==> src/rtl/imem_loader_if.sv <==
// Byte-stream valid/ready channel feeding the instruction-memory loader.
// The master drives bytes and the slave (loader) signals readiness.
interface imem_loader_if;
    logic       in_valid;
    logic [7:0] in_data;
    logic       in_ready;

    modport master (output in_valid, output in_data, input in_ready);
    modport slave  (input in_valid, input in_data, output in_ready);
endinterface

==> src/rtl/imem_loader.sv <==
// Boot-time instruction-memory loader: length-prefixed, checksummed byte stream
// in, one instruction word written per data byte, CPU held until a clean load.
module imem_loader #(
    parameter int                ADDR_W    = 8,
    parameter logic [ADDR_W-1:0] BASE_ADDR = {ADDR_W{1'b0}}
) (
    input  logic              sysclk,
    input  logic              reset,
    input  logic              start,
    imem_loader_if.slave      stream,
    output logic              imem_we,
    output logic [ADDR_W-1:0] imem_waddr,
    output logic [7:0]        imem_wdata,
    output logic              cpu_hold,
    output logic              load_done,
    output logic              load_err
);

    typedef enum logic [2:0] {
        ST_IDLE = 3'd0,
        ST_LEN  = 3'd1,
        ST_DATA = 3'd2,
        ST_CSUM = 3'd3,
        ST_DONE = 3'd4,
        ST_ERR  = 3'd5
    } state_t;

    state_t              state_r;
    state_t              state_nxt_s;
    logic [ADDR_W:0]     remaining_r;
    logic [ADDR_W-1:0]   addr_r;
    logic [7:0]          sum_r;
    logic                in_ready_r;
    logic                in_ready_nxt_s;
    logic                cpu_hold_r;
    logic                cpu_hold_nxt_s;
    logic                load_done_r;
    logic                load_done_nxt_s;
    logic                load_err_r;
    logic                load_err_nxt_s;
    logic                imem_we_r;
    logic [ADDR_W-1:0]   imem_waddr_r;
    logic [7:0]          imem_wdata_r;
    logic                xfer_s;

    // A length byte of zero stands for a full 2^ADDR_W-word program.
    function automatic logic [ADDR_W:0] decode_len(input logic [7:0] len_byte);
        logic [ADDR_W:0] len_v;
        if (len_byte == 8'd0) begin
            len_v = {1'b1, {ADDR_W{1'b0}}};
        end else begin
            len_v = (ADDR_W+1)'(len_byte);
        end
        return len_v;
    endfunction

    assign xfer_s          = stream.in_valid && in_ready_r;
    assign stream.in_ready = in_ready_r;
    assign imem_we         = imem_we_r;
    assign imem_waddr      = imem_waddr_r;
    assign imem_wdata      = imem_wdata_r;
    assign cpu_hold        = cpu_hold_r;
    assign load_done       = load_done_r;
    assign load_err        = load_err_r;

    // Next-state decode plus the state-only status flags for the coming cycle.
    always_comb begin
        state_nxt_s = state_r;
        case (state_r)
            ST_IDLE, ST_DONE, ST_ERR: begin
                if (start) begin
                    state_nxt_s = ST_LEN;
                end else begin
                    state_nxt_s = state_r;
                end
            end
            ST_LEN: begin
                if (xfer_s) begin
                    state_nxt_s = ST_DATA;
                end else begin
                    state_nxt_s = ST_LEN;
                end
            end
            ST_DATA: begin
                if (xfer_s && (remaining_r == (ADDR_W+1)'(1'b1))) begin
                    state_nxt_s = ST_CSUM;
                end else begin
                    state_nxt_s = ST_DATA;
                end
            end
            ST_CSUM: begin
                if (xfer_s) begin
                    state_nxt_s = (stream.in_data == sum_r) ? ST_DONE : ST_ERR;
                end else begin
                    state_nxt_s = ST_CSUM;
                end
            end
            default: state_nxt_s = ST_IDLE;
        endcase

        in_ready_nxt_s  = (state_nxt_s == ST_LEN) || (state_nxt_s == ST_DATA) ||
                          (state_nxt_s == ST_CSUM);
        cpu_hold_nxt_s  = (state_nxt_s != ST_DONE);
        load_done_nxt_s = (state_nxt_s == ST_DONE);
        load_err_nxt_s  = (state_nxt_s == ST_ERR);
    end

    // State register and registered status outputs.
    always_ff @(posedge sysclk) begin
        if (reset) begin
            state_r     <= ST_IDLE;
            in_ready_r  <= 1'b0;
            cpu_hold_r  <= 1'b1;
            load_done_r <= 1'b0;
            load_err_r  <= 1'b0;
        end else begin
            state_r     <= state_nxt_s;
            in_ready_r  <= in_ready_nxt_s;
            cpu_hold_r  <= cpu_hold_nxt_s;
            load_done_r <= load_done_nxt_s;
            load_err_r  <= load_err_nxt_s;
        end
    end

    // Load datapath: length capture, address/checksum tracking, write strobe.
    always_ff @(posedge sysclk) begin
        if (reset) begin
            imem_we_r    <= 1'b0;
            imem_waddr_r <= BASE_ADDR;
            imem_wdata_r <= 8'h00;
            remaining_r  <= {(ADDR_W+1){1'b0}};
            addr_r       <= BASE_ADDR;
            sum_r        <= 8'h00;
        end else begin
            imem_we_r <= 1'b0;
            if (xfer_s) begin
                case (state_r)
                    ST_LEN: begin
                        remaining_r <= decode_len(stream.in_data);
                        addr_r      <= BASE_ADDR;
                        sum_r       <= 8'h00;
                    end
                    ST_DATA: begin
                        imem_we_r    <= 1'b1;
                        imem_waddr_r <= addr_r;
                        imem_wdata_r <= stream.in_data;
                        addr_r       <= addr_r + ADDR_W'(1'b1);
                        sum_r        <= sum_r + stream.in_data;
                        remaining_r  <= remaining_r - (ADDR_W+1)'(1'b1);
                    end
                    default: begin
                        remaining_r <= remaining_r;
                    end
                endcase
            end else begin
                remaining_r <= remaining_r;
            end
        end
    end

endmodule
==> src/flat_wrapper.sv <==
// flat-port wrapper written by rule: the top's interface ports become plain ports
module imem_loader_flat 
#(
    parameter int                ADDR_W    = 8,
    parameter logic [ADDR_W-1:0] BASE_ADDR = {ADDR_W{1'b0}}
)
  (sysclk, reset, start, imem_we, imem_waddr, imem_wdata, cpu_hold, load_done, load_err, stream_in_valid, stream_in_data, stream_in_ready);
  imem_loader_if stream_i ();
  input  logic sysclk;
  input  logic reset;
  input  logic start;
  output logic imem_we;
  output logic [ADDR_W-1:0] imem_waddr;
  output logic [7:0] imem_wdata;
  output logic cpu_hold;
  output logic load_done;
  output logic load_err;
  input wire logic [$bits(stream_i.in_valid)-1:0] stream_in_valid;
  input wire logic [$bits(stream_i.in_data)-1:0] stream_in_data;
  output wire logic [$bits(stream_i.in_ready)-1:0] stream_in_ready;
  assign stream_i.in_valid = stream_in_valid;
  assign stream_i.in_data = stream_in_data;
  assign stream_in_ready = stream_i.in_ready;
  imem_loader #(.ADDR_W(ADDR_W), .BASE_ADDR(BASE_ADDR)) u_core (.sysclk(sysclk), .reset(reset), .start(start), .stream(stream_i), .imem_we(imem_we), .imem_waddr(imem_waddr), .imem_wdata(imem_wdata), .cpu_hold(cpu_hold), .load_done(load_done), .load_err(load_err));
endmodule
==> config.mk <==
export PLATFORM = ihp-sg13g2
export DESIGN_NAME = imem_loader_flat
export DESIGN_NICKNAME = d
export VERILOG_FILES = /design/src/rtl/imem_loader_if.sv /design/src/rtl/imem_loader.sv /design/src/flat_wrapper.sv
export SDC_FILE = /design/constraint.sdc
export NUM_CORES = 1
export LEC_CHECK = 0
export BUFFER_PORTS_ARGS = -buffer_cell sg13g2_buf_2
export CAP_MARGIN = 0
export CORE_MARGIN = 22
export CORE_UTILIZATION = 35
export DETAILED_ROUTE_END_ITERATION = 10
export PLACE_DENSITY = 0.64
export SYNTH_ARGS = -nofsm -noshare
export SYNTH_HDL_FRONTEND = slang
export SYNTH_SLANG_ARGS = --single-unit
==> constraint.sdc <==
create_clock -name sysclk -period 1.5 [get_ports sysclk]
set_clock_uncertainty 0.2 [all_clocks]
set_input_delay 0.15 -clock sysclk [delete_from_list [all_inputs] [get_ports sysclk]]
set_output_delay 0.15 -clock sysclk [all_outputs]
set_load 0.005 [all_outputs]
==> metrics.md, run 1 <==
| Metric | Value |
|---|---|
| Flop2flop setup slack | `-0.02 ns` |
| Worst min path class | `input pin to flip-flop` |
| Largest net degree at the start of global routing | `9` |
| FF+latch count, synth | `49` |
| Pins over their fanout limit | `0` |
| Net Sw Frac | `0.1724` |
| Clock power share | `0.219` |
| Core Footprint | `0.01323 mm^2` |
| CP endpoint kind | `flip-flop` |
| Failing checks | `negative setup slack` |
| Unrepaired setup endpoints after global routing | `yes` |
| Unique cell type count in the Yosys netlist | `30` |
| Cell-internal power | `2.082 mW` |
| Status | `finished, violations left` |
| Final Hold Viols | `0` |
| Nets | `450` |
| Crit path required time | `~1.4 ns` |
| TAP cells | `0` |
| First-pass GRT wire length | `14.77 mm` |
| Inserted Diodes | `0` |
| Die span in y | `160.8 um` |
| Die ar. | `approximately 0.026 mm^2` |
| Hold path cells | `4` |
| Reg2Reg Capture Point | `u_core.sum_r[6]$_SDFFE_PP0P_` |
| Multi-input gate area | `0.002295 mm^2` |
| Compound-Gate Fraction of Synth Area | `0.1497` |
| Gr usage total | `0.05023` |
| Vias | `2382` |
| Remaining DRCs | `0` |
| Worst setup margin | `-0.01854 ns` |
| Routability Congestion | `around 0.5` |
| Area growth, synth to finish | `26.39%` |
| Pwr dens | `417.1 mW/mm^2` |
| Final-report setup violation count | `3` |
| Psw | `433.6 uW` |
| WS Path Type | `flip-flop to flip-flop` |
| Final WL | `9.519 mm` |
| Hold_sp | `stream_in_valid` |
| Syn_area_per_cell | `15.75 um^2` |
| Crit path DAT | `1.45 ns` |
| Crit-path max FO | `4` |
| Slew Viols, Final | `0` |
| CTS tree | `done` |
| Worst Hold End | `u_core.imem_we$_SDFF_PP0_` |
| Critical path's slowest cell | `dfrbpq_2` |
| Initial antenna violation count | `0` |
| Pleak | `467.9 nW` |
| Max-Cap Viols | `0` |
| Post-route minimum period | `1.519 ns` |
| Register area | `between 0.002 and 0.0025 mm^2` |
| Max Fclk | `approximately 0.66 GHz` |
| Simple-Gate Fraction of Synth Area | `0.2464` |
| Max incr delay on CP | `0.21 ns` |
| Pre-CTS WS | `-0.07446 ns` |
| Worst Setup Start Kind | `flip-flop` |
| Worst relative slew slack | `0.9145` |
| Io pins | `33` |
| Root Buffer | `buf_4` |
| Post-Place Cells | `411` |
| Worst-margin pin slew | `0.2144 ns` |
| Worst VDD drop | `4.953 mV` |
| Fillcell total | `~840` |
| Setup tns final | `-0.03990 ns` |
| H-tree depth | `3` |
| Via density | `5.377` |
| Skew-Pair Late Insertion Delay | `roughly 0.24 ns` |
| XOR/XNOR Fraction of Synth Area | `0.06388` |
| I/O Buffers | `32` |
| Syn Inst Count | `about 300` |
| First-pass DRT Iterations | `4` |
| Comb power frac | `0.073` |
| Reg clk slew, reported paths | `around 0.06 ns` |
| Most numerous cell on the critical path | `a21o_1` |
| Vias in the first global route | `2399` |
| Register share of total power | `0.709` |
| Largest family of logic cells by synthesized area | `simple AND/OR/NAND/NOR gates` |
| Post-synthesis mux area share | `0.01141` |
| CP cell instances | `a22oi_1 > nor3_1 > o21ai_1 > buf_2 > nand3_1 > buf_4 > a21oi_2 > a21o_1 > a21o_1 > a21o_1` |
| Final ANT Viol Nets | `0` |
| Non-filler cells, final | `443` |
| Crit share post-route | `1.012` |
| Starting Density | `0.3608` |
| Netlist Area Pre-Place | `0.004772 mm^2` |
| DRT iter0 DRCs | `125` |
| Yosys warns | `1` |
| CTS Buf Count | `9` |
| Die Width | `160.8 um` |
| Sinks on Clock Net | `49` |
| FP Rows | `30` |
| Grt total ovfl | `0` |
| Reg2Reg Launch Point | `u_core.sum_r[1]$_SDFFE_PP0P_` |
| Sequential area share after synthesis | `0.5031` |
| HPWL after DPL | `7.242 mm` |
| Reg2reg path depth | `10` |
| Clock Tree Buf Depth | `2` |
| Detailed-route wire length per cell | `21.49 um` |
| Share of layout cells above drive strength 1 | `0.1377` |
power groups by stage:
| stage | combinational [mW] | sequential (mW) | clock (mW) |
|---|---|---|---|
| after floorplan | 0.101 | 1.81 | 0 |
| after detailed placement | 0.165 | 1.81 | 0 |
| after global placement | 0.163 | 1.81 | 0 |
| final | 0.183 | 1.78 | 0.550 |
| after global routing | 0.202 | 1.78 | 0.619 |
| after CTS | 0.176 | 1.78 | 0.576 |
layer usage:
| layer | vias up | wire length (um) | track usage |
|---|---|---|---|
| Metal5 | - | 8 | 0 |
| Metal4 | 5 | 242 | 0 |
| Metal3 | 48 | 3782 | 0.07174 |
| Metal2 | 1028 | 5485 | 0.1371 |
| Metal1 | 1301 | - | - |
cells by family after synthesis:
logic type             count (synthesis)
flip-flops                            49
XOR/XNOR                              21
other                                  1
AO/OA/AOI/OAI                         71
AND/OR/NAND/NOR                      142
buffers and inverters                 16
multiplexers                           3
area by class of cell:
cell class | count | share of cell area
clock buffer | 9 | 0.02166
clock inverter | 7 | 0.006318
inverter | 3 | 0.002708
multi-input combinational | 237 | 0.3806
sequential | 49 | 0.3986
tie | 49 | 0.05897
timing repair buffer | 89 | 0.1312
registers in the layout, indices dropped and copies added, names as in the netlist:
| register | cells |
|---|---|
| u_core.remaining_r | 9 |
| u_core.addr_r | 8 |
| u_core.imem_waddr | 8 |
| u_core.imem_wdata | 8 |
| u_core.sum_r | 8 |
| u_core.state_r | 3 |
| u_core.cpu_hold | 1 |
| u_core.imem_we | 1 |
| u_core.load_done | 1 |
| u_core.load_err | 1 |
| u_core.stream.in_ready | 1 |
what timing repair did:
item	4_1_cts	5_1_grt
pin swaps	9	6
hold buffers	7	0
setup buffers	8	2
setup endpoints to repair	4	23
resized for setup	4	6
endpoints found under the hold margin	10	0
cell usage in the layout, fill, tap and decap left out, types with 11 or more instances in the layout:
cell type / n
nand2_1: 49
a21oi_1: 28
buf_4: 11
dfrbpq_1: 47
a21o_1: 11
tiehi: 49
xor2_1: 14
nor2_1: 39
buf_1: 43
o21ai_1: 18
buf_2: 37
a22oi_1: 11
per-stage QoR:
step | utilization | power (mW) | area, um^2 | hold slack, ns
2_1_floorplan | - | 1.909 | 5120 | 0.02043
3_3_place_gp | 0.4250 | 1.972 | 5621 | 0.08726
3_5_place_dp | 0.4250 | 1.974 | 5621 | 0.09132
4_1_cts | 0.4517 | 2.534 | 5975 | 0.009937
5_1_grt | 0.4560 | 2.601 | 6031 | 0.03031
6_report | 0.4560 | 2.516 | 6031 | 0.02548
synth_stat cells:
cell type	n	share of area
nor4_1	5	0.011
xor2_1	14	0.043
o21ai_1	18	0.034
and2_1	6	0.011
nand4_1	5	0.011
nand3_1	8	0.015
a221oi_1	1	0.0030
or2_1	1	0.0019
a22oi_1	11	0.025
or3_1	2	0.0053
a21o_1	11	0.029
inv_1	3	0.0034
nand2_1	49	0.075
nor2b_1	7	0.013
nor3_1	8	0.015
nor2_2	2	0.0046
nand2_2	1	0.0023
a21oi_2	1	0.0030
a21oi_1	29	0.055
nor2_1	39	0.059
or4_1	1	0.0030
buf_1	11	0.017
nand2b_1	5	0.0095
tiehi	1	0.0015
xnor2_1	7	0.021
mux2_1	3	0.011
buf_2	2	0.0038
nor2b_2	1	0.0027
dfrbpq_1	49	0.50
nand3b_1	2	0.0053
worst max-delay path: cells and delay by family, from the launching register on:
family	cells	cell delay, ns
compound gates	6	0.62
buf+inv	2	0.22
flops	1	0.21
simple gates	2	0.18
worst max-delay path by stage:
stage	start	end	slack, ns	depth (start not counted)
after floorplan	u_core.state_r[1]$_SDFF_PP0_	u_core.sum_r[5]$_SDFFE_PP0P_	0.07	7
after global placement	stream_in_data[0]	u_core.sum_r[7]$_SDFFE_PP0P_	-0.03	9
after detailed placement	stream_in_data[0]	u_core.sum_r[7]$_SDFFE_PP0P_	-0.07	9
after CTS	u_core.sum_r[0]$_SDFFE_PP0P_	u_core.sum_r[6]$_SDFFE_PP0P_	-0.03	9
after global routing	u_core.sum_r[1]$_SDFFE_PP0P_	u_core.sum_r[6]$_SDFFE_PP0P_	-0.11	9
final	u_core.sum_r[1]$_SDFFE_PP0P_	u_core.sum_r[6]$_SDFFE_PP0P_	-0.02	10
Note: power is estimated with default switching activity, not from simulation.
==> inputs of run 2 (changes only) <==
CORE_MARGIN = 25   (was 22)
CTS_BUF_LIST = sg13g2_buf_8   (was unset)
==> metrics.md, run 2 (synthesis gave the netlist of run 1 again) <==
| Metric | Value |
|---|---|
| Inserted Diodes | `0 (unchanged)` |
| Worst VDD drop | `4.529 mV (-8.6%)` |
| Initial antenna violation count | `0 (unchanged)` |
| Worst-margin pin slew | `0.2042 ns (-0.01020 ns)` |
| Die ar. | `0.02781 mm^2 (+7.6%)` |
| Pleak | `465.7 nW (-0.47%)` |
| CP endpoint kind | `flip-flop` |
| Detailed-route wire length per cell | `21.36 um (-0.59%)` |
| Core Footprint | `0.01317 mm^2 (-0.41%)` |
| First-pass GRT wire length | `14.73 mm (-0.24%)` |
| Unrepaired setup endpoints after global routing | `yes` |
| Pins over their fanout limit | `0 (unchanged)` |
| Register share of total power | `0.648 (-0.061)` |
| CP cell instances | `a22oi_1 > o21ai_1 > nand3b_1 > buf_1 > a21oi_1 > a21oi_2 > xor2_1 > a21o_1 > a21o_1` |
| Skew-Pair Late Insertion Delay | `0.18 ns (-0.06 ns)` |
| Area growth, synth to finish | `26.16%` |
| Routability Congestion | `0.4583 (-7.4%)` |
| Clock Tree Buf Depth | `2 (unchanged)` |
| TAP cells | `0 (unchanged)` |
| Root Buffer | `buf_8` |
| Slew Viols, Final | `0 (unchanged)` |
| I/O Buffers | `32 (unchanged)` |
| Sinks on Clock Net | `49 (unchanged)` |
| Remaining DRCs | `0 (unchanged)` |
| DRT iter0 DRCs | `101 (-19%)` |
| Flop2flop setup slack | `-0.06 ns (-0.04 ns)` |
| Max incr delay on CP | `0.19 ns (-0.02 ns)` |
| Critical path's slowest cell | `dfrbpq_2` |
| Status | `finished, violations left` |
| WS Path Type | `flip-flop to flip-flop` |
| Net Sw Frac | `0.1662 (-0.006184)` |
| CTS Buf Count | `9 (unchanged)` |
| Die span in y | `166.8 um (+3.7%)` |
| Worst relative slew slack | `0.9186 (+0.004069)` |
| Largest reg by FF count | `u_core.remaining_r` |
| Largest net degree at the start of global routing | `9 (unchanged)` |
| Gr usage total | `0.04573 (-0.004498)` |
| Comb power frac | `0.063 (-0.010)` |
| Failing checks | `negative setup slack` |
| Highest-count cells in the layout ignoring fill and taps | `nand2_1 (49), tiehi (49), dfrbpq_1 (47)` |
| Cell-internal power | `2.305 mW (+11%)` |
| Worst Setup Start Kind | `flip-flop` |
| Max-Cap Viols | `0 (unchanged)` |
| Worst setup margin | `-0.06135 ns (-0.04281 ns)` |
| Core Util, Final | `0.4570 (+0.001058)` |
| Grt total ovfl | `0 (unchanged)` |
| Final-report setup violation count | `3 (unchanged)` |
| Starting Density | `0.3623 (+0.001491)` |
| Reg clk slew, reported paths | `0.03 ns (-0.03 ns)` |
| Crit path required time | `1.36 ns (-0.07 ns)` |
| Clock power share | `0.288 (+0.069)` |
| Crit share post-route | `1.041 (+0.02854)` |
| Worst min path class | `input pin to flip-flop` |
| Share of layout cells above drive strength 1 | `0.1445 (+0.006798)` |
| Nets | `443 (-1.6%)` |
| Pwr dens | `459.2 mW/mm^2 (+10%)` |
| Non-filler cells, final | `436 (-1.6%)` |
| Vias in the first global route | `2420 (+0.88%)` |
| HPWL after DPL | `7.197 mm (-0.63%)` |
| FP Rows | `30 (unchanged)` |
| Final ANT Viol Nets | `0 (unchanged)` |
| Post-route cell area | `0.006020 mm^2 (-0.18%)` |
| Final WL | `9.313 mm (-2.2%)` |
| Power, Total | `2.765 mW (+9.9%)` |
| First-pass DRT Iterations | `4 (unchanged)` |
| Placed Area | `0.005607 mm^2 (-0.26%)` |
| Io pins | `33 (unchanged)` |
| Die Width | `166.8 um (+3.7%)` |
| Via density | `5.528 (+2.8%)` |
| Final Hold Viols | `0 (unchanged)` |
| Crit-path max FO | `4 (unchanged)` |
| Vias | `2410 (+1.2%)` |
| Max Fclk | `0.6405 GHz (-2.7%)` |
| H-tree depth | `3 (unchanged)` |
| Max reg flops | `9 (unchanged)` |
| Crit path DAT | `1.42 ns (-0.03 ns)` |
| Psw | `459.4 uW (+6.0%)` |
| Post-Place Cells | `410 (-0.24%)` |
| CTS tree | `done` |
| Most numerous cell on the critical path | `a21o_1` |
| Post-route minimum period | `1.561 ns (+0.04281 ns)` |
[run 2: changes by cell type in the layout (fill, tap and decap cells not counted), sizes merged]
cell	before	now
buf	91	89
dlygate4sd3	7	2
[run 2: power by group through the flow]
stage / Clock, mW / Sequential [mW] / Combinational [mW]
4_1_cts: 0.826 / 1.79 / 0.166
3_3_place_gp: 0 / 1.81 / 0.161
2_1_floorplan: 0 / 1.81 / 0.101
6_report: 0.798 / 1.79 / 0.174
5_1_grt: 0.883 / 1.79 / 0.196
3_5_place_dp: 0 / 1.81 / 0.162
[run 2: layout make-up]
class                   instances  area [um^2]
inverters                       3        16.33
clock buffers                   9        212.3
flip-flops and latches         49         2404
fillers                       835         7152
repair buffers                 82        687.7
multi-input cells             237         2306
clock inverters                 7        38.10
tie cells                      49        355.6
[run 2: metrics by stage]
stage / TNS [ns] / worst slack (ns) / hold WS, ns
5_1_grt: -0.3437 / -0.1420 / 0.02219
6_report: -0.08396 / -0.06135 / 0.009666
4_1_cts: 0 / 0.002475 / 0.0006005
3_3_place_gp: -0.009420 / -0.005969 / 0.08751
2_1_floorplan: 0 / 0.07010 / 0.02043
3_5_place_dp: -0.1205 / -0.04715 / 0.09045
[run 2: path summary, 6_finish.rpt]
check                                     from                                 to  cells after the start
max               u_core.sum_r[0]$_SDFFE_PP0P_       u_core.sum_r[5]$_SDFFE_PP0P_                      9
max reg2reg       u_core.sum_r[0]$_SDFFE_PP0P_       u_core.sum_r[5]$_SDFFE_PP0P_                      9
min reg2reg  u_core.imem_wdata[6]$_SDFFE_PP0P_  u_core.imem_wdata[6]$_SDFFE_PP0P_                      2
min                          stream_in_data[6]  u_core.imem_wdata[6]$_SDFFE_PP0P_                      3
[run 2: per-layer routing]
| layer | track usage | wire [um] |
|---|---|---|
| Metal4 | 0 | 259 |
| Metal3 | 0.06854 | 3921 |
| Metal2 | 0.1201 | 5132 |
| Metal5 | 0 | 0 |
[run 2: timing repair]
action	in CTS	in global routing
hold endpoints to repair	4	0
setup endpoints to repair	3	30
hold buffers	2	0
gates resized for setup	2	13
pin swaps	6	14
setup buffers	2	6
[run 2: worst max-delay path, delay by kind of cell, from the launching register on]
kind	cells	cell delay, ns
buf+inv	1	0.11
simple gates	1	0.18
compound gates	6	0.62
flops	1	0.19
xor+xnor	1	0.13
==> inputs of run 3 (changes only) <==
BUFFER_PORTS_ARGS = -buffer_cell sg13g2_buf_4   (was -buffer_cell sg13g2_buf_2)
HOLD_SLACK_MARGIN = 0.1   (was unset)
==> metrics.md, run 3 (synthesis gave the netlist of run 1 again) <==
| Metric | Value |
|---|---|
| Grt total ovfl | `0 (unchanged)` |
| Pwr dens | `441.1 mW/mm^2 (-4.0%)` |
| Flop2flop setup slack | `-0.09 ns (-0.03 ns)` |
| Vias in the first global route | `2466 (+1.9%)` |
| Nets | `448 (+1.1%)` |
| Max reg flops | `9 (unchanged)` |
| DRT iter0 DRCs | `141 (+40%)` |
| Largest net degree at the start of global routing | `9 (unchanged)` |
| CTS Buf Count | `9 (unchanged)` |
| Detailed-route wire length per cell | `21.26 um (-0.45%)` |
| Hold path cells | `2 (-1)` |
| Worst Setup Start Kind | `input pin` |
| Pleak | `453.5 nW (-2.6%)` |
| Unrepaired setup endpoints after global routing | `yes` |
| Worst VDD drop | `7.885 mV (+74%)` |
| Root Buffer | `buf_8` |
| Max incr delay on CP | `0.38 ns (+0.19 ns)` |
| WS Path Type | `input pin to flip-flop` |
| Max Fclk | `0.6211 GHz (-3.0%)` |
| HPWL after DPL | `7.144 mm (-0.73%)` |
| Die Width | `166.8 um (unchanged)` |
| Final-report setup violation count | `3 (unchanged)` |
| Reg2Reg Capture Point | `u_core.sum_r[5]$_SDFFE_PP0P_` |
| Reg2Reg Launch Point | `u_core.sum_r[1]$_SDFFE_PP0P_` |
| Status | `finished, violations left` |
| Reg2reg path depth | `10 (+1)` |
| TAP cells | `0 (unchanged)` |
| Post-route minimum period | `1.610 ns (+0.04881 ns)` |
| Remaining DRCs | `0 (unchanged)` |
| Sinks on Clock Net | `49 (unchanged)` |
| Worst setup margin | `-0.1102 ns (-0.04881 ns)` |
| Crit path required time | `1.36 ns (about the same)` |
| Post-route cell area | `0.006307 mm^2 (+4.8%)` |
| Starting Density | `0.3623 (unchanged)` |
| Crit path DAT | `1.47 ns (+0.05 ns)` |
| CTS tree | `done` |
| Core Footprint | `0.01317 mm^2 (unchanged)` |
| Clock Tree Buf Depth | `2 (unchanged)` |
| First-pass GRT wire length | `15.27 mm (+3.7%)` |
| Final ANT Viol Nets | `0 (unchanged)` |
| Highest-count cells in the layout ignoring fill and taps | `nand2_1 (49), tiehi (49), dfrbpq_1 (47)` |
| Share of layout cells above drive strength 1 | `0.1497 (+0.005164)` |
| CP endpoint kind | `flip-flop` |
| Routability Congestion | `0.4584 (about the same)` |
| Inserted Diodes | `0 (unchanged)` |
| Setup tns final | `-0.1408 ns (-0.05683 ns)` |
| Fillcell total | `824 (-1.3%)` |
| Vias | `2417 (+0.29%)` |
| Worst Hold End | `u_core.imem_wdata[6]$_SDFFE_PP0P_` |
| Via density | `5.481 (-0.85%)` |
| I/O Buffers | `32 (unchanged)` |
| Non-filler cells, final | `441 (+1.1%)` |
| Die ar. | `0.02781 mm^2 (unchanged)` |
| CP cell instances | `buf_4 > dlygate4sd3_1 > buf_1 > inv_1 > nand3_1 > a21oi_2 > xor2_1 > a21o_1 > a21o_1` |
| H-tree depth | `3 (unchanged)` |
| Reg clk slew, reported paths | `0.03 ns (about the same)` |
| Io pins | `33 (unchanged)` |
| Slew Viols, Final | `0 (unchanged)` |
| First-pass DRT Iterations | `4 (unchanged)` |
| Die span in y | `166.8 um (unchanged)` |
| Max-Cap Viols | `0 (unchanged)` |
| Worst min path class | `flip-flop to flip-flop` |
| Critical path's slowest cell | `dlygate4sd3_1` |
| Final Hold Viols | `0 (unchanged)` |
| Largest reg by FF count | `u_core.remaining_r` |
| Skew-Pair Late Insertion Delay | `0.17 ns (about the same)` |
| Post-Place Cells | `407 (-0.73%)` |
| Pins over their fanout limit | `0 (unchanged)` |
| Most numerous cell on the critical path | `a21o_1` |
| FP Rows | `30 (unchanged)` |
| Worst relative slew slack | `0.9160 (-0.002612)` |
| Placed Area | `0.005761 mm^2 (+2.8%)` |
| Area growth, synth to finish | `32.17%` |
| Failing checks | `negative setup slack` |
| Worst-margin pin slew | `0.2107 ns (+0.006550 ns)` |
| Crit-path max FO | `4 (unchanged)` |
| Hold_sp | `u_core.imem_wdata[6]$_SDFFE_PP0P_` |
| Gr usage total | `0.04653 (+0.0008017)` |
| Final WL | `9.377 mm (+0.69%)` |
| Crit share post-route | `1.073 (+0.03254)` |
| Initial antenna violation count | `0 (unchanged)` |
[run 3: cell types whose count changed in the layout (fill, tap and decap cells not counted), sizes merged]
cell / previous run / this run
buf: 89 / 86
dlygate4sd3: 2 / 10
[run 3: worst max path at each step]
stage	startpoint	end	slack, ns
4_1_cts	u_core.sum_r[1]$_SDFFE_PP0P_	u_core.sum_r[7]$_SDFFE_PP0P_	-0.003
3_5_place_dp	stream_in_data[0]	u_core.sum_r[7]$_SDFFE_PP0P_	-0.04
6_report	stream_in_data[4]	u_core.sum_r[5]$_SDFFE_PP0P_	-0.11
3_3_place_gp	stream_in_data[0]	u_core.sum_r[7]$_SDFFE_PP0P_	-0.005
2_1_floorplan	u_core.state_r[1]$_SDFF_PP0_	u_core.sum_r[5]$_SDFFE_PP0P_	0.07
5_1_grt	u_core.sum_r[1]$_SDFFE_PP0P_	u_core.sum_r[5]$_SDFFE_PP0P_	-0.16
[run 3: what timing repair did]
action | in CTS | in global routing
setup buffers | 1 | 7
endpoints found under the setup margin | 2 | 24
pin swaps | 3 | 13
gates resized for setup | 1 | 15
hold endpoints to repair | 17 | 0
hold buffers | 10 | 0
[run 3: cell type report]
type	count	area (um^2)	area share
sequential	49	2404	0.3812
multi-input combinational	237	2312	0.3665
timing repair buffer	87	968.9	0.1536
tie	49	355.6	0.05639
clock buffer	9	212.3	0.03366
clock inverter	7	38.10	0.006041
inverter	3	16.33	0.002589
[run 3: critical path: cells and delay by family]
kind	cells	cell delay, ns
buffers and inverters	4	0.69
AOI/OAI and AO/OA	3	0.33
xor gates and xnor gates	1	0.18
and+or+nand+nor	1	0.12
[run 3: power breakdown]
part | total, mW | switching [mW] | internal, mW
Combinational | 0.196 | 0.112 | 0.0843
Sequential | 1.79 | 0.00908 | 1.78
Clock | 0.793 | 0.337 | 0.456
Total | 2.78 | 0.458 | 2.32
[run 3: stage by stage]
stage | total power, mW | setup slack (ns) | utilization | hold slack (ns)
after floorplan | 1.909 | 0.07010 | - | 0.02043
after global placement | 1.978 | -0.004506 | 0.4373 | 0.09183
after detailed placement | 1.981 | -0.03903 | 0.4373 | 0.09371
after CTS | 2.799 | -0.003243 | 0.4694 | 0.1010
after global routing | 2.876 | -0.1584 | 0.4788 | 0.1164
final | 2.782 | -0.1102 | 0.4788 | 0.09876
[run 3: layer usage]
layer   wire [um]  up-vias  share of wire  global-route usage
Metal1          -     1297              -                   -
Metal2       5308     1087           0.57              0.1218
Metal3       3897       31           0.42             0.07003
Metal4        169        2          0.018                   0
Metal5          2        -        0.00021                   0
